`config.mk`:
```
export PLATFORM = asap7
export DESIGN_NAME = instruction_fetch
export DESIGN_NICKNAME = d
export VERILOG_FILES = /design/src/rtl/instruction_fetch_pkg.sv /design/src/rtl/instruction_fetch_program_counter.sv /design/src/rtl/instruction_fetch.sv
export SDC_FILE = /design/constraint.sdc
export NUM_CORES = 1
export LEC_CHECK = 0
export BUFFER_PORTS_ARGS = -buffer_cell BUFx2_ASAP7_75t_R
export CAP_MARGIN = 10
export CELL_PAD_IN_SITES_DETAIL_PLACEMENT = 1
export CELL_PAD_IN_SITES_GLOBAL_PLACEMENT = 1
export CORE_MARGIN = 3
export CORE_UTILIZATION = 39
export CORNER = BC
export DETAILED_ROUTE_END_ITERATION = 12
export GPL_ROUTABILITY_DRIVEN = 1
export PLACE_DENSITY = 0.89
export SKIP_LAST_GASP = 1
export SLEW_MARGIN = 10
export SYNTH_ARGS = -nofsm -noshare
export SYNTH_HDL_FRONTEND = slang
export SYNTH_SLANG_ARGS = --single-unit
```
`constraint.sdc`:
```
# times in ps, capacitances in fF
create_clock -name i_clk -period 180 [get_ports i_clk]
set_input_delay 54 -clock i_clk [delete_from_list [all_inputs] [get_ports i_clk]]
set_output_delay 54 -clock i_clk [all_outputs]
set_load 5 [all_outputs]
```
`src/rtl/instruction_fetch_pkg.sv`:
```
// Shared fetch-stage types: FSM state encoding and the NOP word
// that the decoder sees between instructions.
package instruction_fetch_pkg;

  typedef enum logic [1:0] {
    FS_IDLE,
    FS_FETCH,
    FS_ISSUE,
    FS_HALT
  } fetch_state_t;

  localparam logic [15:0] NOP_INSTRUCTION = 16'h0000;

endpackage

```
`src/rtl/instruction_fetch_program_counter.sv`:
```
// Program counter register: loads a jump target or increments,
// wrapping modulo 2^PC_WIDTH.
module program_counter #(
  parameter int                  PC_WIDTH = 8,
  parameter logic [PC_WIDTH-1:0] RESET_PC = '0
) (
  input  logic                i_clk,
  input  logic                i_rst_n,
  input  logic                load_en,
  input  logic                inc_en,
  input  logic [PC_WIDTH-1:0] load_value,
  output logic [PC_WIDTH-1:0] pc
);

  always_ff @(posedge i_clk or negedge i_rst_n) begin
    if (!i_rst_n) begin
      pc <= RESET_PC;
    end else if (load_en) begin
      pc <= load_value;
    end else if (inc_en) begin
      pc <= pc + PC_WIDTH'(1);
    end
  end

endmodule

```
`src/rtl/instruction_fetch.sv`:
```
// Fetch stage: requests words from program memory and holds each one
// for the decoder until it is consumed (i_stall low on a clock edge).
//
// Handshakes: memory read completes on an edge where o_pm_req=1 and i_pm_ready=1;
// the presented word is consumed on an edge where o_instr_valid=1 and i_stall=0.
module instruction_fetch
  import instruction_fetch_pkg::*;
#(
  parameter int                  PC_WIDTH    = 8,
  parameter int                  INSTR_WIDTH = 16,
  parameter logic [PC_WIDTH-1:0] RESET_PC    = '0,
  parameter logic [PC_WIDTH-1:0] HALT_ADDR   = '1
) (
  input  logic                   i_clk,
  input  logic                   i_rst_n,
  input  logic                   i_run,
  input  logic                   i_stall,
  input  logic                   i_jump_en,
  input  logic [PC_WIDTH-1:0]    i_jump_addr,
  output logic                   o_pm_req,
  output logic [PC_WIDTH-1:0]    o_pm_addr,
  input  logic                   i_pm_ready,
  input  logic [INSTR_WIDTH-1:0] i_pm_data,
  output logic [INSTR_WIDTH-1:0] o_instruction,
  output logic                   o_instr_valid,
  output logic [PC_WIDTH-1:0]    o_pc,
  output logic                   o_halted,
  output fetch_state_t           o_state
);

  fetch_state_t          state;
  logic [PC_WIDTH-1:0]   pc;
  logic                  consume;
  logic                  load_en;
  logic                  inc_en;

  // Jump is only honoured on the consume edge; a stalled ISSUE ignores it.
  assign consume = (state == FS_ISSUE) && !i_stall;
  assign load_en = consume && i_jump_en;
  assign inc_en  = consume && !i_jump_en;

  program_counter #(
    .PC_WIDTH (PC_WIDTH),
    .RESET_PC (RESET_PC)
  ) u_pc (
    .i_clk      (i_clk),
    .i_rst_n    (i_rst_n),
    .load_en    (load_en),
    .inc_en     (inc_en),
    .load_value (i_jump_addr),
    .pc         (pc)
  );

  always_ff @(posedge i_clk or negedge i_rst_n) begin
    if (!i_rst_n) begin
      state         <= FS_IDLE;
      o_instruction <= INSTR_WIDTH'(NOP_INSTRUCTION);
      o_instr_valid <= 1'b0;
      o_pc          <= RESET_PC;
    end else begin
      case (state)
        FS_IDLE: begin
          if (i_run) state <= FS_FETCH;
        end
        FS_FETCH: begin
          // i_run is not looked at here: an issued request always completes.
          if (i_pm_ready) begin
            o_instruction <= i_pm_data;
            o_pc          <= pc;
            o_instr_valid <= 1'b1;
            state         <= FS_ISSUE;
          end
        end
        FS_ISSUE: begin
          if (!i_stall) begin
            o_instr_valid <= 1'b0;
            o_instruction <= INSTR_WIDTH'(NOP_INSTRUCTION);
            if (o_pc == HALT_ADDR) state <= FS_HALT;
            else if (i_run)        state <= FS_FETCH;
            else                   state <= FS_IDLE;
          end
        end
        FS_HALT: begin
          state <= FS_HALT;
        end
        default: begin
          state <= FS_IDLE;
        end
      endcase
    end
  end

  assign o_pm_req  = (state == FS_FETCH);
  assign o_pm_addr = pc;
  assign o_halted  = (state == FS_HALT);
  assign o_state   = state;

endmodule
```
Word-level counts from Yosys, hierarchy flattened
Index checks and enable logic that the tools add are counted.
{"block": "word_totals", "regBits": 35, "inputBits": 30, "out_inout_bits": 37, "wordCells": 38}
{"block": "classes", "n_addsub": 1, "eq_ne": 7, "mux": 14, "reduce_logical": 11}
{"op": "16-bit two-way mux", "n": 2}
{"op": "16-bit one-hot mux with 2 select lines", "n": 1}
{"op": "8-bit two-way mux", "n": 2}
{"op": "8-bit by 1-bit adder with 8-bit output (second input constant)", "n": 1}
{"op": "8-bit == test (second input constant)", "n": 1}
{"op": "2-bit two-way mux", "n": 4}
{"op": "2-bit one-hot mux with 4 select lines", "n": 1}
{"op": "3-bit AND reduction", "n": 2}
{"op": "2-bit == test (second input constant)", "n": 2}
{"op": "2-bit inequality test (second input constant)", "n": 2}
{"op": "2-bit nonzero test", "n": 2}
{"op": "1-bit logical AND", "n": 3}
{"op": "1-bit two-way mux", "n": 3}
{"op": "2-bit by 1-bit == test with 1-bit output (second input constant)", "n": 1}
{"op": "1-bit zero test", "n": 2}
{"op": "2-bit zero test", "n": 1}
{"op": "2-bit by 1-bit inequality test with 1-bit output (second input constant)", "n": 1}
{"op": "1-bit one-hot mux with 2 select lines", "n": 1}
{"op": "2-bit AND reduction", "n": 1}

Logic depth before layout (Yosys ltp)
Gate-level depths: netlist of run 1.
{"block": "logic_depth", "depth_word": 5, "depth_mapped": 7, "depth_no_buf": 4}

By module
From an unflattened synthesis of run 1, not the netlist that was laid out.
{"block": "hier_totals", "hier_cells": 162, "hier_area_um2": 24.363}
{"mod": "instruction_fetch", "n_inst": 1, "cells_per_inst": 112, "area_per_inst_um2": 17.554, "seq_area_each_um2": 10.235}
{"mod": "program_counter", "n_inst": 1, "cells_per_inst": 50, "area_per_inst_um2": 6.809, "seq_area_each_um2": 3.033}

Worst setup path before layout of run 1
No wires, ideal clock.
{"block": "synth_path", "path_type": "register -> output", "startpoint": "register state[0], in the netlist o_state[0]", "endpoint": "output o_pm_req", "arrival_ps": 122.2, "required_time_ps": 126.0, "setup_slack_ps": 3.8, "stages_incl_launch_ff": 4, "path_buffers": 1, "cell_sequence": "DFFASRHQNx1 INVx4 AND2x2 BUFx2"}
{"block": "synth_between", "elab_chain_len": 1}
{"item": "start: declaration", "line_no": "instruction_fetch.sv:31", "text": "fetch_state_t state;"}
{"item": "start signal: assignment", "line_no": "instruction_fetch.sv:56", "text": "state <= FS_IDLE;"}
{"item": "start signal: assignment", "line_no": "instruction_fetch.sv:63", "text": "if (i_run) state <= FS_FETCH;"}
{"item": "start signal: assignment", "line_no": "instruction_fetch.sv:71", "text": "state <= FS_ISSUE;"}
{"item": "2-bit by 1-bit == test with 1-bit output", "line_no": "instruction_fetch.sv:93", "text": "assign o_pm_req = (state == FS_FETCH);"}
{"item": "end: declaration", "line_no": "instruction_fetch.sv:20", "text": "output logic o_pm_req,"}
Every way passes these cells.

Worst setup path after layout of run 1
{"block": "layout_path", "startpoint": "register state[0], in the netlist o_state[0]", "endpoint": "output o_halted"}
{"block": "layout_between", "elab_chain_len": 1}
{"item": "2-bit == test", "line_no": "instruction_fetch.sv:95", "text": "assign o_halted = (state == FS_HALT);"}
{"item": "end: declaration", "line_no": "instruction_fetch.sv:27", "text": "output logic o_halted,"}
Every way passes these cells.

==> results.yml, run 1 <==
cts:
  numClockSinks: 35
  cts_root_buffer: "BUFx2"
  clk_pin_slew_ps: 23
  clockBufferDepth: 2
  htreeDepth: 2
  clock_latency_ps: 38
  cts_buffers: 5
  cts_tree: "done"
placement:
  post_dp_cell_area_sq_um: 32.8
  hpwl_um: 590
  port_buffers: 66
  gp_congestion: 0.543
timing:
  holdWs_ps: 28.1
  setup_viol: 3
  fin_tns_setup_ps: -20.0
  skew_ps: 3.37
  period_share: 1.06
  timing.final.ws_setup_ps: -10.8
  rsz0062_at_grt: "true"
  fmax_mhz: 5240
  max_slew_margin: 0.648
  hold_viol_final: 0
  fin_crit_ps: 191
  slew_viol_final: 0
  tightest_slew_ps: 113
power_and_ir_drop:
  switchingPower_mw: 0.828
  p_comb_frac: 0.609
  power_leakage_nw: 16.9
  peakVddDrop_v: 0.00971
  switching_share: 0.428
  p_clk_frac: 0.097
  p_int_mw: 1.11
  p_seq_frac: 0.293
  finalPower_mw: 1.94
  power.density_nw_per_um2: 54000
route:
  avgViaCountPerCell: 6.16
  drtPass1Iterations: 2
  ant_nets: 0
  drt-wirelength-per-cell_um: 2.37
  drt-initial-drc-count: 21
  wirelength_um: 837
  route.detailed.drc: 0
  num_vias: 2175
synthesis:
  synthSimpleGateAreaFrac: 0.109
  synth.distinct_cells: 26
  synth_comb_area_leader: "compound AO/OA/AOI/OAI gates"
  yosysWarnings: 1
  synth_adder_area_share: 0
  syn_avg_cell_area_sq_um: 0.148
  yosysSeqAreaShare: 0.539
  synth-xor-area-share: 0
  netlist_area_sq_um: 24.6
  synth_cells: 166
  synth_seq_cells: 35
  synth_compound_area_frac: 0.238
finish:
  nFillCells: 459
  diodes: 0
  final_area_sq_um: 35.9
  fin_util: 0.602
  syn2layout_area_growth_pct: 45.9
  drive_above_1_share: 0.441
  layout.nets: 326
worst_setup_path:
  setup.worst_path.class: "flip-flop to output pin"
  cp_cell_sequence: "BUFx3 > NOR2x1 > BUFx3"
  start_kind: "flip-flop"
  cp_max_fo: 2
  end_kind: "output pin"
  crit_path_frequent_cell: "BUFx3"
  cp.arrival_ps: 137
  cp_slowest_cell: "DFFASRHQNx1"
  slowest_delay_ps: 54
  cp_data_required_time_ps: 126
floorplanning:
  core-area_sq_um: 59.6
  dieArea_sq_um: 194
  die_x_um: 13.9
  rows: 28
  start_util: 0.413
  fp.dieH_um: 13.9
  pin_count: 67
run_status:
  failed_checks: "negative setup slack"
  status: "finished, violations left"
global_route:
  grt_util_all_layers: 0.0475
  grt_max_degree: 36
  grt_pass1_vias: 2133
  grt_pass1_wl_um: 1150
  overflow: 0
flow_run:
  maxCapViolations: 0
hold_path:
  min_path_type: "input port to flip-flop"
flip-flops by register name, summed over array words and instances (netlist names):
| register | cells |
|---|---|
| o_instruction | 16 |
| o_pc | 8 |
| o_state | 2 |
| u_pc.pc | 8 |
| o_instr_valid | 1 |
timing repair:
item                       in CTS  in global routing
setup buffers                  11                  7
hold buffers                    0                  0
gates resized for setup        11                 14
setup endpoints to repair      10                 26
pin swaps                       0                  2
cloned                          0                  1
per-stage QoR:
stage | setup WS (ps) | cells
after floorplan | 3.83 | 200
after global placement | 2.89 | 326
after detailed placement | 1.43 | 326
after CTS | -14.0 | 345
after global routing | -17.5 | 353
final | -10.8 | 353
final timing paths:
check                      depth (start not counted)               end  slack [ps]             start
min in group asynchronous                          1  o_instruction[9]          32           i_rst_n
max in group asynchronous                          1        u_pc.pc[3]         124           i_rst_n
min                                                2  o_instruction[9]          28      i_pm_data[9]
max reg2reg                                        6        u_pc.pc[7]           2        o_state[1]
max                                                3          o_halted         -11        o_state[0]
min reg2reg                                        2  o_instruction[9]          46  o_instruction[9]
synthesized netlist by cell type, drive strengths merged:
library cell	count	area share
INV	39	0.073
DFFASRHQN	35	0.54
AO32	18	0.085
AO21	12	0.043
OA21	12	0.050
BUF	9	0.039
NAND2	8	0.028
AO22	6	0.032
OR3	6	0.021
NOR2	4	0.017
AND3	3	0.011
OR4	3	0.012
AND2	2	0.0071
AND4	1	0.0041
AOI211	1	0.0071
AOI21	1	0.0047
AOI22	1	0.0059
OA211	1	0.0047
OA22	1	0.0059
OR2	1	0.0036
OR5	1	0.0047
TIEHI	1	0.0018
layout make-up:
class	instances	area (sq um)	area share
tie cells	35	1.53	0.0426
multi-input cells	83	8.76	0.244
well taps	56	1.63	0.0455
flip-flops and latches	35	13.3	0.370
repair buffers	97	8.03	0.224
inverters	39	1.88	0.0524
clock buffers	8	0.787	0.0219
placed cells by master (no fill, tap or decap):
| cell type | Yosys | routed |
|---|---|---|
| NOR2x2 | 1 | 2 |
| AND3x1 | 3 | 2 |
| INVx5 | 1 | 1 |
| DFFASRHQNx1 | 35 | 35 |
| AND2x4 | 0 | 1 |
| BUFx3 | 0 | 31 |
| AO22x1 | 6 | 6 |
| AND2x2 | 2 | 1 |
| BUFx8 | 0 | 2 |
| TIEHIx1 | 1 | 35 |
| OA21x2 | 12 | 12 |
| OR5x1 | 1 | 1 |
| AO21x1 | 12 | 12 |
| BUFx2 | 5 | 65 |
| INVx2 | 0 | 3 |
| OR2x2 | 1 | 1 |
| AO32x1 | 18 | 18 |
| OR4x1 | 3 | 3 |
| AOI21x1 | 1 | 1 |
| OR3x1 | 6 | 6 |
| AND4x1 | 1 | 1 |
| AND3x2 | 0 | 1 |
| OA22x2 | 1 | 1 |
| INVx3 | 0 | 1 |
| NOR2x1 | 3 | 3 |
| AOI22x1 | 1 | 1 |
| INVx4 | 1 | 1 |
| INVx1 | 37 | 33 |
| OA211x2 | 1 | 1 |
| NAND2x1 | 8 | 8 |
| BUFx6f | 4 | 7 |
| AOI211x1 | 1 | 1 |
power by group through the flow:
stage	clock, mW	combinational [mW]	sequential [mW]
final	0.189	1.18	0.568
after detailed placement	0	0.992	0.593
after floorplan	0	0.692	0.594
after CTS	0.190	1.10	0.565
after global placement	0	0.982	0.589
after global routing	0.198	1.23	0.576
layer usage:
metal	global-route usage	wire, um	vias to the layer above
M6	0.000938	0	0
M5	0.0340	91	4
M4	0.0217	98	65
M2	0.0790	235	1143
M3	0.0974	410	170
M7	0	0	-
M1	-	-	793
worst max-delay path: cells and delay by family, from the launching register on:
kind | cells | cell delay [ps]
buffers and inverters | 2 | 37
DFF | 1 | 54
and+or+nand+nor | 1 | 8
kinds of logic after synthesis:
| logic type | Yosys count |
|---|---|
| compound gates | 53 |
| flops | 35 |
| other cells | 1 |
| buf+inv | 48 |
| simple gates | 29 |
Power figures use the tool's default switching activity.
==> run 2, diff against run 1 <==
--- a/config.mk
+++ b/config.mk
@@ -10,11 +10,11 @@
 export CELL_PAD_IN_SITES_DETAIL_PLACEMENT = 1
 export CELL_PAD_IN_SITES_GLOBAL_PLACEMENT = 1
 export CORE_MARGIN = 3
-export CORE_UTILIZATION = 39
+export CORE_UTILIZATION = 36
 export CORNER = BC
 export DETAILED_ROUTE_END_ITERATION = 12
 export GPL_ROUTABILITY_DRIVEN = 1
-export PLACE_DENSITY = 0.89
+export PLACE_DENSITY = 0.87
 export SKIP_LAST_GASP = 1
 export SLEW_MARGIN = 10
 export SYNTH_ARGS = -nofsm -noshare
==> constraint.sdc (replaced) <==
# times in ps, capacitances in fF
create_clock -name i_clk -period 157 [get_ports i_clk]
set_input_delay 47.1 -clock i_clk [delete_from_list [all_inputs] [get_ports i_clk]]
set_output_delay 47.1 -clock i_clk [all_outputs]
set_load 5 [all_outputs]
==> results.yml, run 2 (synthesis results as in run 1) <==
floorplanning:
  fp.dieH_um: 14.3
  rows: 29
  dieArea_sq_um: 204
  core-area_sq_um: 64.3
  start_util: 0.383
  pin_count: 67
  die_x_um: 14.3
timing:
  period_share: 1.20
  timing.final.ws_setup_ps: -31.8
  fin_crit_ps: 189
  slew_viol_final: 0
  setup_viol: 57
  max_slew_margin: 0.646
  hold_viol_final: 0
  fin_tns_setup_ps: -758
  tightest_slew_ps: 113
  skew_ps: 2.71
  rsz0062_at_grt: "true"
  fmax_mhz: 5300
run_status:
  status: "finished, violations left"
  failed_checks: "negative setup slack"
finish:
  syn2layout_area_growth_pct: 58.9
  nFillCells: 476
  most-common-layout-cells: "BUFx3, BUFx2, DFFASRHQNx1, TIEHIx1, INVx1"
  drive_above_1_share: 0.498
  final_common_cell: "BUFx3"
  largest_register: "o_instruction"
  multi_input_area_sq_um: 9.35
  final_cells: 371
  diodes: 0
  layout.nets: 342
  reg_top3: "o_instruction (16), o_pc (8), u_pc.pc (8)"
  largest_reg_flops: 16
  seqCellArea_sq_um: 13.3
  final_area_sq_um: 39.1
placement:
  gp_congestion: 0.544
  port_buffers: 66
  hpwl_um: 610
  pre_cts_slack_ps: -6.98
  post_dp_cell_area_sq_um: 33.6
  dp.cells: 335
cts:
  cts_tree: "done"
  clk_pin_slew_ps: 24
  ctsHoldBuffers: 0
  numClockSinks: 35
  cts_buffers: 5
  clock_latency_ps: 38
  htreeDepth: 2
  clockBufferDepth: 2
  cts_root_buffer: "BUFx2"
global_route:
  grt_pass1_wl_um: 1310
  grt_pass1_vias: 2225
  grt_util_all_layers: 0.0513
  overflow: 0
  grt_max_degree: 36
route:
  drt-initial-drc-count: 47
  ant_nets: 0
  avgViaCountPerCell: 6.19
  route.detailed.drc: 0
  drtPass1Iterations: 3
  drt-wirelength-per-cell_um: 2.45
  num_vias: 2297
  wirelength_um: 908
power_and_ir_drop:
  p_seq_frac: 0.265
  p_int_mw: 1.45
  power.density_nw_per_um2: 63400
  power_leakage_nw: 20.6
  finalPower_mw: 2.48
  p_clk_frac: 0.086
  peakVddDrop_v: 0.0103
  switching_share: 0.415
  switchingPower_mw: 1.03
  p_comb_frac: 0.649
worst_setup_path:
  cp_top_family: "flip-flops"
  cp.arrival_ps: 142
  cp_cell_sequence: "BUFx6f > AND2x4 > BUFx6f"
  cp_max_fo: 4
  path_buf_inv: 2
  start_kind: "flip-flop"
  cp_slowest_cell: "DFFASRHQNx1"
  crit_path_frequent_cell: "BUFx6f"
  setup.worst_path.class: "flip-flop to output pin"
  slowest_delay_ps: 54
  end_kind: "output pin"
  cp_data_required_time_ps: 110
hold_path:
  min_path_type: "input port to flip-flop"
flow_run:
  maxCapViolations: 0
[run 2: final cells by class]
cell class	count	share of cell area
flip-flops and latches	35	0.339
repair buffers	113	0.272
multi-input cells	83	0.239
inverters	39	0.0488
well taps	58	0.0432
tie cells	35	0.0391
clock buffers	8	0.0190
[run 2: through the flow]
step	util	hold WS, ps
after floorplan	-	30.2
after global placement	0.522	46.2
after detailed placement	0.522	46.4
after CTS	0.591	19.8
after global routing	0.609	16.8
final	0.609	20.3
[run 2: metal layers]
| metal | wire length [um] | vias to the layer above | track usage |
|---|---|---|---|
| M5 | 65 | 0 | 0.0248 |
| M3 | 492 | 167 | 0.116 |
| M1 | - | 825 | - |
| M6 | 0 | 0 | 0 |
| M4 | 96 | 57 | 0.0250 |
| M2 | 253 | 1248 | 0.0823 |
| M7 | 0 | - | 0 |
[run 2: worst paths after layout]
check,slack [ps],start,end,cells past startpoint
min in group asynchronous,24,i_rst_n,o_instruction[8],1
worst max register to register,-25,o_state[0],u_pc.pc[7],7
worst min register to register,47,o_instruction[4],o_instruction[4],2
max in group asynchronous,107,i_rst_n,o_instruction[9],1
worst max-delay path,-32,o_state[1],o_pm_req,3
worst min-delay path,20,i_pm_data[8],o_instruction[8],2
[run 2: power groups by stage]
stage	combinational [mW]	clock, mW	sequential [mW]
5_1_grt	1.67	0.225	0.664
3_3_place_gp	1.18	0	0.665
3_5_place_dp	1.19	0	0.670
6_report	1.61	0.214	0.657
4_1_cts	1.52	0.212	0.651
2_1_floorplan	0.803	0	0.681
[run 2: timing repair]
action,in CTS,in global routing
endpoints found under the setup margin,64,72
endpoints found under the hold margin,0,0
setup buffers,19,5
gates resized for setup,73,13
pin swaps,5,7
cloned,3,1
